===== src/rtl/mfp_ahb_lite_master_arbiter_if.sv =====
// mfp_ahb_lite_master_arbiter_if: one AHB-Lite master<->slave link (address/control, write data, read data, ready, response).
interface mfp_ahb_lite_master_arbiter_if;
    logic [31:0] haddr;
    logic [2:0]  hburst;
    logic        hmastlock;
    logic [3:0]  hprot;
    logic [2:0]  hsize;
    logic [1:0]  htrans;
    logic [31:0] hwdata;
    logic        hwrite;
    logic [31:0] hrdata;
    logic        hready;
    logic        hresp;
    modport master (
        output haddr, hburst, hmastlock, hprot, hsize, htrans, hwdata, hwrite,
        input  hrdata, hready, hresp
    );
    modport slave (
        input  haddr, hburst, hmastlock, hprot, hsize, htrans, hwdata, hwrite,
        output hrdata, hready, hresp
    );
endinterface


===== src/rtl/mfp_ahb_lite_master_arbiter.sv =====
// mfp_ahb_lite_master_arbiter: shares one AHB-Lite slave port between the core (m0) and the loader (m1),
// handing ownership over only at an idle, unlocked boundary of the current owner.
module mfp_ahb_lite_master_arbiter #(
    parameter bit DEFAULT_OWNER = 1'b0,
    parameter int STARVE_LIMIT  = 1023
) (
    input  logic                          HCLK,
    input  logic                          SI_Reset,
    mfp_ahb_lite_master_arbiter_if.slave  m0,
    mfp_ahb_lite_master_arbiter_if.slave  m1,
    mfp_ahb_lite_master_arbiter_if.master s,
    output logic                          Owner,
    output logic                          Starve
);
    localparam int W = $clog2(STARVE_LIMIT + 1);

    logic         addr_owner;
    logic         data_owner;
    logic [W-1:0] wait_cnt;
    logic [1:0]   own_trans;
    logic         own_lock;
    logic         other_req;
    logic         sw;

    assign own_trans = addr_owner ? m1.htrans : m0.htrans;
    assign own_lock  = addr_owner ? m1.hmastlock : m0.hmastlock;
    assign other_req = addr_owner ? m0.htrans[1] : m1.htrans[1];
    assign sw        = s.hready && own_trans == 2'b00 && !own_lock && other_req;

    always_ff @(posedge HCLK) begin
        if (SI_Reset) begin
            addr_owner <= DEFAULT_OWNER;
            data_owner <= DEFAULT_OWNER;
            wait_cnt   <= '0;
        end else begin
            if (sw)
                addr_owner <= ~addr_owner;
            if (s.hready)
                data_owner <= addr_owner;
            wait_cnt <= (sw || !other_req) ? '0 :
                        (wait_cnt == W'(STARVE_LIMIT)) ? wait_cnt : wait_cnt + 1'b1;
        end
    end

    assign Owner  = addr_owner;
    assign Starve = wait_cnt == W'(STARVE_LIMIT);

    assign s.haddr     = addr_owner ? m1.haddr     : m0.haddr;
    assign s.hburst    = addr_owner ? m1.hburst    : m0.hburst;
    assign s.hmastlock = addr_owner ? m1.hmastlock : m0.hmastlock;
    assign s.hprot     = addr_owner ? m1.hprot     : m0.hprot;
    assign s.hsize     = addr_owner ? m1.hsize     : m0.hsize;
    assign s.htrans    = addr_owner ? m1.htrans    : m0.htrans;
    assign s.hwrite    = addr_owner ? m1.hwrite    : m0.hwrite;
    assign s.hwdata    = data_owner ? m1.hwdata    : m0.hwdata;

    // the stalled master sees HREADY low so it keeps its request stable
    assign m0.hready = !addr_owner && s.hready;
    assign m1.hready =  addr_owner && s.hready;
    assign m0.hresp  = !data_owner && s.hresp;
    assign m1.hresp  =  data_owner && s.hresp;
    assign m0.hrdata = s.hrdata;
    assign m1.hrdata = s.hrdata;
endmodule


===== src/flat_wrapper.sv =====
// flat-port wrapper written by rule: the top's interface ports become plain ports
module mfp_ahb_lite_master_arbiter_flat 
#(
    parameter bit DEFAULT_OWNER = 1'b0,
    parameter int STARVE_LIMIT  = 1023
)
  (HCLK, SI_Reset, Owner, Starve, m0_haddr, m0_hburst, m0_hmastlock, m0_hprot, m0_hsize, m0_htrans, m0_hwdata, m0_hwrite, m0_hrdata, m0_hready, m0_hresp, m1_haddr, m1_hburst, m1_hmastlock, m1_hprot, m1_hsize, m1_htrans, m1_hwdata, m1_hwrite, m1_hrdata, m1_hready, m1_hresp, s_haddr, s_hburst, s_hmastlock, s_hprot, s_hsize, s_htrans, s_hwdata, s_hwrite, s_hrdata, s_hready, s_hresp);
  mfp_ahb_lite_master_arbiter_if m0_i ();
  mfp_ahb_lite_master_arbiter_if m1_i ();
  mfp_ahb_lite_master_arbiter_if s_i ();
  input  logic HCLK;
  input  logic SI_Reset;
  output logic Owner;
  output logic Starve;
  input wire logic [$bits(m0_i.haddr)-1:0] m0_haddr;
  input wire logic [$bits(m0_i.hburst)-1:0] m0_hburst;
  input wire logic [$bits(m0_i.hmastlock)-1:0] m0_hmastlock;
  input wire logic [$bits(m0_i.hprot)-1:0] m0_hprot;
  input wire logic [$bits(m0_i.hsize)-1:0] m0_hsize;
  input wire logic [$bits(m0_i.htrans)-1:0] m0_htrans;
  input wire logic [$bits(m0_i.hwdata)-1:0] m0_hwdata;
  input wire logic [$bits(m0_i.hwrite)-1:0] m0_hwrite;
  output wire logic [$bits(m0_i.hrdata)-1:0] m0_hrdata;
  output wire logic [$bits(m0_i.hready)-1:0] m0_hready;
  output wire logic [$bits(m0_i.hresp)-1:0] m0_hresp;
  input wire logic [$bits(m1_i.haddr)-1:0] m1_haddr;
  input wire logic [$bits(m1_i.hburst)-1:0] m1_hburst;
  input wire logic [$bits(m1_i.hmastlock)-1:0] m1_hmastlock;
  input wire logic [$bits(m1_i.hprot)-1:0] m1_hprot;
  input wire logic [$bits(m1_i.hsize)-1:0] m1_hsize;
  input wire logic [$bits(m1_i.htrans)-1:0] m1_htrans;
  input wire logic [$bits(m1_i.hwdata)-1:0] m1_hwdata;
  input wire logic [$bits(m1_i.hwrite)-1:0] m1_hwrite;
  output wire logic [$bits(m1_i.hrdata)-1:0] m1_hrdata;
  output wire logic [$bits(m1_i.hready)-1:0] m1_hready;
  output wire logic [$bits(m1_i.hresp)-1:0] m1_hresp;
  output wire logic [$bits(s_i.haddr)-1:0] s_haddr;
  output wire logic [$bits(s_i.hburst)-1:0] s_hburst;
  output wire logic [$bits(s_i.hmastlock)-1:0] s_hmastlock;
  output wire logic [$bits(s_i.hprot)-1:0] s_hprot;
  output wire logic [$bits(s_i.hsize)-1:0] s_hsize;
  output wire logic [$bits(s_i.htrans)-1:0] s_htrans;
  output wire logic [$bits(s_i.hwdata)-1:0] s_hwdata;
  output wire logic [$bits(s_i.hwrite)-1:0] s_hwrite;
  input wire logic [$bits(s_i.hrdata)-1:0] s_hrdata;
  input wire logic [$bits(s_i.hready)-1:0] s_hready;
  input wire logic [$bits(s_i.hresp)-1:0] s_hresp;
  assign m0_i.haddr = m0_haddr;
  assign m0_i.hburst = m0_hburst;
  assign m0_i.hmastlock = m0_hmastlock;
  assign m0_i.hprot = m0_hprot;
  assign m0_i.hsize = m0_hsize;
  assign m0_i.htrans = m0_htrans;
  assign m0_i.hwdata = m0_hwdata;
  assign m0_i.hwrite = m0_hwrite;
  assign m0_hrdata = m0_i.hrdata;
  assign m0_hready = m0_i.hready;
  assign m0_hresp = m0_i.hresp;
  assign m1_i.haddr = m1_haddr;
  assign m1_i.hburst = m1_hburst;
  assign m1_i.hmastlock = m1_hmastlock;
  assign m1_i.hprot = m1_hprot;
  assign m1_i.hsize = m1_hsize;
  assign m1_i.htrans = m1_htrans;
  assign m1_i.hwdata = m1_hwdata;
  assign m1_i.hwrite = m1_hwrite;
  assign m1_hrdata = m1_i.hrdata;
  assign m1_hready = m1_i.hready;
  assign m1_hresp = m1_i.hresp;
  assign s_haddr = s_i.haddr;
  assign s_hburst = s_i.hburst;
  assign s_hmastlock = s_i.hmastlock;
  assign s_hprot = s_i.hprot;
  assign s_hsize = s_i.hsize;
  assign s_htrans = s_i.htrans;
  assign s_hwdata = s_i.hwdata;
  assign s_hwrite = s_i.hwrite;
  assign s_i.hrdata = s_hrdata;
  assign s_i.hready = s_hready;
  assign s_i.hresp = s_hresp;
  mfp_ahb_lite_master_arbiter #(.DEFAULT_OWNER(DEFAULT_OWNER), .STARVE_LIMIT(STARVE_LIMIT)) u_core (.HCLK(HCLK), .SI_Reset(SI_Reset), .m0(m0_i), .m1(m1_i), .s(s_i), .Owner(Owner), .Starve(Starve));
endmodule

===== config.mk =====
export PLATFORM = asap7
export DESIGN_NAME = mfp_ahb_lite_master_arbiter_flat
export DESIGN_NICKNAME = d
export VERILOG_FILES = /design/src/rtl/mfp_ahb_lite_master_arbiter_if.sv /design/src/rtl/mfp_ahb_lite_master_arbiter.sv /design/src/flat_wrapper.sv
export SDC_FILE = /design/constraint.sdc
export NUM_CORES = 1
export LEC_CHECK = 0
export ABC_CLOCK_PERIOD_IN_PS = 485
export BUFFER_PORTS_ARGS = -buffer_cell BUFx3_ASAP7_75t_R
export CORE_ASPECT_RATIO = 1.5
export CORE_MARGIN = 1.2
export CORE_UTILIZATION = 35
export CORNER = TC
export CTS_BUF_LIST = BUFx16f_ASAP7_75t_R
export DETAILED_ROUTE_END_ITERATION = 10
export GPL_ROUTABILITY_DRIVEN = 0
export PLACE_DENSITY = 0.93
export SETUP_SLACK_MARGIN = 15.0
export SLEW_MARGIN = 20
export SYNTH_ARGS = -nofsm -noshare
export SYNTH_HDL_FRONTEND = slang
export SYNTH_SLANG_ARGS = --single-unit

===== constraint.sdc =====
# times in ps, capacitances in fF
create_clock -name HCLK -period 485 [get_ports HCLK]
set_clock_uncertainty 15 [all_clocks]
set_input_delay 24.25 -clock HCLK [delete_from_list [all_inputs] [get_ports HCLK]]
set_output_delay 24.25 -clock HCLK [all_outputs]
set_load 5 [all_outputs]

---- Yosys cells after proc, flatten, opt, wreduce, memory -nomap -nowiden ----
Cells that the tools add are included.
operators by class
  reduce and logical (&&, ||, !) cells .... 14
  mux-type cells .......................... 9
  bitwise gates (word level) .............. 1
  add/sub/neg operators ................... 1
  equality and inequality tests ........... 1
operators by type and width
  kind                   number
  $mux 32                2
  $add 10x1->10 const B  1
  $eq 10x10->1 const B   1
  $logic_and 1x1->1      7
  $mux 3                 2
  $logic_not 1->1        4
  $mux 4                 1
  $mux 1                 3
  $logic_not 2->1        1
  $mux 2                 1
  $reduce_or 2->1        1
  $logic_or 1x1->1       1
  $not 1->1              1
word-level totals
  bits in registers ....................... 12
  logic and storage cells ................. 29
  input bits .............................. 192

---- Depth between registers and ports, before layout ----
Gate-level depths: netlist (run 1).
  depth after elaboration ................. 7
  gate-level depth with buffers ........... 5
  gate-level depth less buffers ........... 4

---- Least setup slack after synthesis (run 1) ----
No wires, ideal clock.
  path type ............................... register to register
  start ................................... register u_core.wait_cnt[0]
  end ..................................... register u_core.wait_cnt[4]
  stages on the path, launching flop included .. 5
  path slack .............................. 232.2 ps
  clock period less this slack ............ 252.8 ps
  arrival ................................. 217.9 ps
  setup time .............................. 19.9 ps
  cell sequence ........................... DFFHQNx1 OR4x1 AO21x1 XOR2x2 AND2x2
between the ends
  word-level cells in the longest chain between the ends .. 1
  elaborated cells between the ends (all ways) .. 2
  classes of those cells .................. add/sub: 1; eq/ne: 1
ends and longest elaborated chain
  what                                                  RTL line                           source
  from (decl)                                           mfp_ahb_lite_master_arbiter.sv:19  logic [W-1:0] wait_cnt;
  from (signal assigned)                                mfp_ahb_lite_master_arbiter.sv:40  wait_cnt <= (sw || !other_req) ? '0 :
  $add 10x1->10 / $eq 10x10->1 (equally long branches)  mfp_ahb_lite_master_arbiter.sv:41  (wait_cnt == W'(STARVE_LIMIT)) ? wait_cnt : wait_cnt + 1'b1;
Several ways; a longest one is shown, not always the timed one.
A chain may end at the register's enable or synchronous reset.

---- Worst setup path after layout (run 1) ----
  start ................................... register u_core.addr_owner (netlist: u_core.Owner)
  end ..................................... register u_core.wait_cnt[2]
between the ends
  word-level cells in the longest chain between the ends .. 7
  elaborated cells between the ends (all ways) .. 11
  classes of those cells .................. mux: 3; reduce/logical: 8
ends and longest elaborated chain
  what                                RTL line                           source
  from (decl)                         mfp_ahb_lite_master_arbiter.sv:17  logic addr_owner;
  from (signal assigned)              mfp_ahb_lite_master_arbiter.sv:37  addr_owner <= ~addr_owner;
  $mux 2                              mfp_ahb_lite_master_arbiter.sv:25  assign own_trans = addr_owner ? m1.htrans : m0.htrans;
  $logic_not 2->1                     mfp_ahb_lite_master_arbiter.sv:28  assign sw = s.hready && own_trans == 2'b00 && !own_lock && other_req;
  $logic_and 1x1->1 (3 in series)     mfp_ahb_lite_master_arbiter.sv:28
  $logic_or 1x1->1 *                  mfp_ahb_lite_master_arbiter.sv:40
  $reduce_or 2->1 (no source line) *  n/a
Every way passes the cells marked *; elsewhere a longest branch is shown, timed or not.

==> results.json, run 1 <==
{
  "routedWlPerCell_um": 2.05,
  "crit_fanout": 50,
  "vias": 3232,
  "antennaDiodeCount": 0,
  "crit_slowest_cell": "OA211x2",
  "clockBufferDepth": 2,
  "ys_ff_latch": 12,
  "start_kind": "flop",
  "rsz0062_at_grt": "no",
  "period_minus_slack_ps": 325,
  "synth_common_cells": "AND2x2, BUFx2, AO21x1, DFFHQNx1",
  "cp.arrival_ps": 339,
  "drt_wl_total_mm": 1.13,
  "power_density_mw_per_mm2": 4240,
  "syn-mean-instance-area_um2": 0.0944,
  "layout-drive-gt1-share_pct": 72.9,
  "slowest_delay_ps": 67,
  "hold_start": "SI_Reset",
  "cts_setup_buffers": 0,
  "gr-usage-m4_pct": 8.73,
  "syn2layout_area_growth_pct": 66.1,
  "path_class": "flop to flop",
  "ys_seq_area_share_pct": 12.2,
  "synth_warnings": 1,
  "yosysMostFrequentCell": "AND2x2",
  "clkSinkCount": 12,
  "power_w": 0.000202,
  "clk_latency_ps": 35,
  "die_h_um": 13.5,
  "placed_area_um2": 46.6,
  "worstReg2RegEnd": "u_core.wait_cnt[2]",
  "core_area_um2": 79.3,
  "cts_tree": "done",
  "synth_top_area_share_pct": 25.6,
  "initial_core_util_pct": 36.2,
  "fin_crit_sh_pct": 67.0,
  "hold_violations": 0,
  "synth_area_leaders": "AND2x2, AO21x1, BUFx2, DFFHQNx1, OAI21x1",
  "clkTransAtPathRegs_ps": 8,
  "tightest_slew_ps": 209,
  "reg2regPathDepth": 5,
  "postRouteAntennaNets": 0,
  "first_pass_iters": 2,
  "min_path_cells": 3,
  "nets": 666,
  "relSlewSlack_pct": 34.8,
  "drtIter0Drc": 41,
  "n_fill_cell": 422,
  "synthCells": 304,
  "r2r_slack_ps": 160,
  "grt_max_degree": 51,
  "drc": 0,
  "worst_slack_ps": 160,
  "synth_fp_nets": 496,
  "rr_startpoint": "u_core.Owner",
  "die_area_um2": 132,
  "io_pins": 340,
  "yosys.area.top_type": "AND2x2",
  "overflow": 0,
  "slew_violations": 0,
  "port_buffers": 243,
  "pre_cts_slack_ps": 161,
  "max_freq_mhz": 3080,
  "status": "finished, final reports clean",
  "cts_buffers": 3,
  "power_leakage_nw": 46.1,
  "maxCapViolCount": 0,
  "worstSetupEndpointType": "flop",
  "cp_cell_sequence": "BUFx3 -> AND2x2 -> AOI211x1 -> AOI221x1 -> OA211x2",
  "whs_endpoint": "u_core.Owner",
  "syn_area_um2": 28.7,
  "ys.flop_type": "DFFHQNx1",
  "required_ps": 499,
  "grt_pass1_vias": 3283,
  "hp-class": "primary input to flop",
  "use_m2_pct": 17.3,
  "top_usage_layer": "M2",
  "drt-vias-per-instance": 5.84,
  "use_m3_pct": 17.3,
  "rows": 40,
  "die_w_um": 9.79,
  "yosysUniqueCellTypes": 22,
  "synthArstFlopShare_pct": 0,
  "grt_usage_pct": 9.90,
  "htreeDepth": 1,
  "cts_root_buffer": "BUFx16f",
  "place_hpwl_mm": 1.01,
  "vdd_drop_max_v": 0.00168,
  "grt_pass1_wl_mm": 1.68,
  "holdWs_ps": 4.56,
  "tns_ps": 0,
  "finalInstanceArea_um2": 47.7,
  "setup_viol": 0
}
through the flow:
stage	util [%]	cells
floorplan	-	304
global placement	58.7	548
detailed placement	58.7	548
CTS	60.1	553
global route	60.1	553
finish	60.1	553
final cells by class:
type	instances	area (µm²)	area share (%)
Timing Repair Buffer	247	21.6	45.3
Multi-Input combinational cell	204	18.9	39.7
Sequential cell	12	3.50	7.34
Clock buffer	3	0.962	2.02
Clock inverter	1	0.0583	0.122
Inverter	6	0.277	0.581
Tap cell	80	2.33	4.89
power breakdown:
part           internal [W]  leakage (nW)  switching, W
clock network     0.0000432          1.59     0.0000140
registers         0.0000304          2.64   0.000000532
logic             0.0000640          41.8     0.0000501
flip-flops by register name, indices dropped and copies added (netlist names):
register	count
u_core.wait_cnt	10
u_core.Owner	1
u_core.data_owner	1
repair_timing:
action	in CTS	in global routing
hold buffers	1	0
endpoints found under the hold margin	2	0
endpoints found under the setup margin	0	0
gates resized for setup	0	0
metal layers:
metal,vias to the layer above,wire (µm)
M3,303,431
M6,0,10
M2,1472,356
M1,1287,-
M5,45,104
M7,-,0
M4,125,227
worst max path at each step:
stage	end	cells after the start	slack, ps	startpoint
final	u_core.wait_cnt[2]	5	160	u_core.Owner
after global placement	u_core.wait_cnt[2]	5	169	u_core.Owner
after floorplan	u_core.wait_cnt[4]	4	232	u_core.wait_cnt[0]
after detailed placement	u_core.wait_cnt[7]	5	161	u_core.Owner
after CTS	u_core.wait_cnt[7]	5	158	u_core.Owner
after global routing	u_core.wait_cnt[2]	5	143	u_core.Owner
cell families after synthesis:
group           synth area share, %
simple gates                   34.1
compound gates                 30.7
buf+inv                        21.8
flops                          12.2
xor+xnor                       1.12
cell usage in the layout, fill, tap and decap left out:
cell type,n
NOR3x1,2
OA21x2,3
AND3x1,5
BUFx2,1
NAND2x1,5
AOI221x1,1
XOR2x2,2
OR3x1,5
INVx1,5
BUFx3,246
OR2x2,1
DFFHQNx1,12
AND2x2,84
NOR2x1,1
INVx2,2
AO21x1,79
AOI21x1,1
BUFx16f,3
AO31x2,1
OR4x1,4
OR5x1,2
AOI211x1,2
OAI21x1,4
OA211x2,2
worst max-delay path, delay by kind of cell (launching register included):
kind / cells / cell delay [ps]
compound gates: 3 / 149
buf+inv: 1 / 55
flops: 1 / 54
simple gates: 1 / 42
Power figures use the tool's default switching activity.
==> run 2, diff against run 1 <==
Settings changed: ABC_CLOCK_PERIOD_IN_PS 485 to 280, CORE_UTILIZATION 35 to 29, PLACE_DENSITY 0.93 to 0.83.
Clock period 485 ps to 280 ps, I/O delays scaled along.
==> results.json, run 2 (synthesized netlist as in run 1, its figures left out) <==
{
  "status": "finished, final reports clean",
  "internal_power_w": 0.000240,
  "max_freq_mhz": 3870,
  "n_fill_cell": 510,
  "core_area_um2": 95.6,
  "fin_crit_sh_pct": 92.2,
  "grt_pass1_wl_mm": 1.68,
  "power_leakage_nw": 48.9,
  "htreeDepth": 1,
  "die_area_um2": 153,
  "pwr-share-seq_pct": 15.2,
  "rows": 44,
  "nets": 680,
  "power.share.clock_pct": 27.3,
  "place_hpwl_mm": 1.01,
  "overflow": 0,
  "first_pass_iters": 2,
  "layout_commonest_cell": "BUFx3",
  "initial_core_util_pct": 30.0,
  "power_density_mw_per_mm2": 7100,
  "grt_usage_pct": 8.51,
  "cp.arrival_ps": 229,
  "multi_input_area_um2": 19.0,
  "grt_max_degree": 50,
  "drtIter0Drc": 48,
  "clk_latency_ps": 35,
  "drc": 0,
  "maxCapViolCount": 0,
  "wl_m3_um": 438,
  "cts_buffers": 3,
  "vias": 3318,
  "slowest_delay_ps": 65,
  "cp_cell_sequence": "OR5x1 -> NOR2x1 -> AND2x2 -> BUFx3",
  "tightest_slew_ps": 74.9,
  "slew_violations": 0,
  "hp-class": "primary input to flop",
  "crit_slowest_cell": "DFFHQNx1",
  "clkSinkCount": 12,
  "cts_tree": "done",
  "start_kind": "flop",
  "vdd_drop_max_v": 0.00356,
  "rsz0062_at_grt": "no",
  "clkTransAtPathRegs_ps": 8,
  "m4_wirelength_um": 219,
  "p_sw_share_pct": 31.4,
  "tns_ps": 0,
  "cts_root_buffer": "BUFx16f",
  "io_pins": 340,
  "drt_wl_total_mm": 1.13,
  "layout-drive-gt1-share_pct": 74.1,
  "largest_register_ffs": 10,
  "regArea_um2": 3.51,
  "antennaDiodeCount": 0,
  "routedWlPerCell_um": 1.96,
  "port_buffers": 243,
  "p_comb_share_pct": 57.5,
  "final_cell_mix": "BUFx3, AND2x2, AO21x1",
  "regMostFlops": "u_core.wait_cnt",
  "crit_fanout": 4,
  "required_ps": 251,
  "relSlewSlack_pct": 76.6,
  "path_class": "flop to primary output",
  "die_w_um": 10.5,
  "p_sw_w": 0.000110,
  "clockBufferDepth": 2,
  "worstSetupEndpointType": "primary output",
  "syn2layout_area_growth_pct": 71.5,
  "period_minus_slack_ps": 258,
  "drt-vias-per-instance": 5.78,
  "die_h_um": 14.6,
  "postRouteAntennaNets": 0,
  "hold_violations": 0,
  "grt_pass1_vias": 3474,
  "final_util_pct": 51.5,
  "setup_viol": 0,
  "drt-m2-wl_um": 325
}
[run 2: changes by cell type in the layout (fill, tap and decap cells not counted)]
| cell | previous run | this run |
|---|---|---|
| OR4x2 | 0 | 1 |
| DFFHQNx1 | 12 | 11 |
| OR4x1 | 4 | 3 |
| DFFHQNx2 | 0 | 1 |
| INVx2 | 2 | 1 |
| BUFx6f | 0 | 1 |
| BUFx3 | 246 | 255 |
| BUFx2 | 1 | 4 |
| BUFx10 | 0 | 1 |
[run 2: worst max-delay path, delay by kind of cell, from the launching register on]
| kind | cells | cell delay [ps] |
|---|---|---|
| AND/OR/NAND/NOR | 3 | 103 |
| flip-flops | 1 | 65 |
| buffers and inverters | 1 | 25 |
[run 2: timing repair]
action,CTS,global route
hold buffers,4,0
cloned,0,0
setup buffers,3,2
gates resized for setup,2,4
pin swaps,1,0
hold endpoints to repair,2,0
endpoints found under the setup margin,31,23
[run 2: power by group through the flow]
stage / Combinational, W / Clock [W] / Sequential (W)
finish: 0.000201 / 0.0000954 / 0.0000532
global route: 0.000208 / 0.0000983 / 0.0000532
CTS: 0.000202 / 0.0000958 / 0.0000533
detailed placement: 0.000200 / 0 / 0.0000542
global placement: 0.000199 / 0 / 0.0000541
floorplan: 0.000142 / 0 / 0.0000547
[run 2: through the flow]
stage | instance area, µm² | power, W | setup slack (ps) | hold WS [ps] | cells
floorplan | 28.7 | 0.000197 | 27.2 | -6.29 | 304
global placement | 47.4 | 0.000253 | 22.1 | 13.1 | 562
detailed placement | 47.4 | 0.000254 | 12.7 | 13.1 | 562
CTS | 48.9 | 0.000351 | 16.5 | 11.0 | 572
global route | 49.2 | 0.000359 | 16.1 | 13.2 | 574
finish | 49.2 | 0.000350 | 21.7 | 12.0 | 574
[run 2: layout make-up]
class,count,share of cell area [%]
Sequential cell,12,7.14
Tap cell,88,5.21
Inverter,6,0.563
Multi-Input combinational cell,204,38.5
Clock buffer,3,1.95
Timing Repair Buffer,261,46.6
[run 2: final timing paths]
kind	start	end	slack [ps]	cells past startpoint
max	u_core.wait_cnt[7]	Starve	22	4
min	SI_Reset	u_core.data_owner	12	4
max reg2reg	u_core.wait_cnt[2]	u_core.wait_cnt[4]	30	4
min reg2reg	u_core.wait_cnt[3]	u_core.wait_cnt[3]	57	2
[run 2: routing by layer]
metal	global-route usage (%)	part of all wire [%]	vias up
M6	0.803	0.71	0
M5	6.16	12	42
M7	0	0	-
M2	13.7	29	1518
M4	7.12	19	134
M3	15.0	39	310
M1	-	-	1314
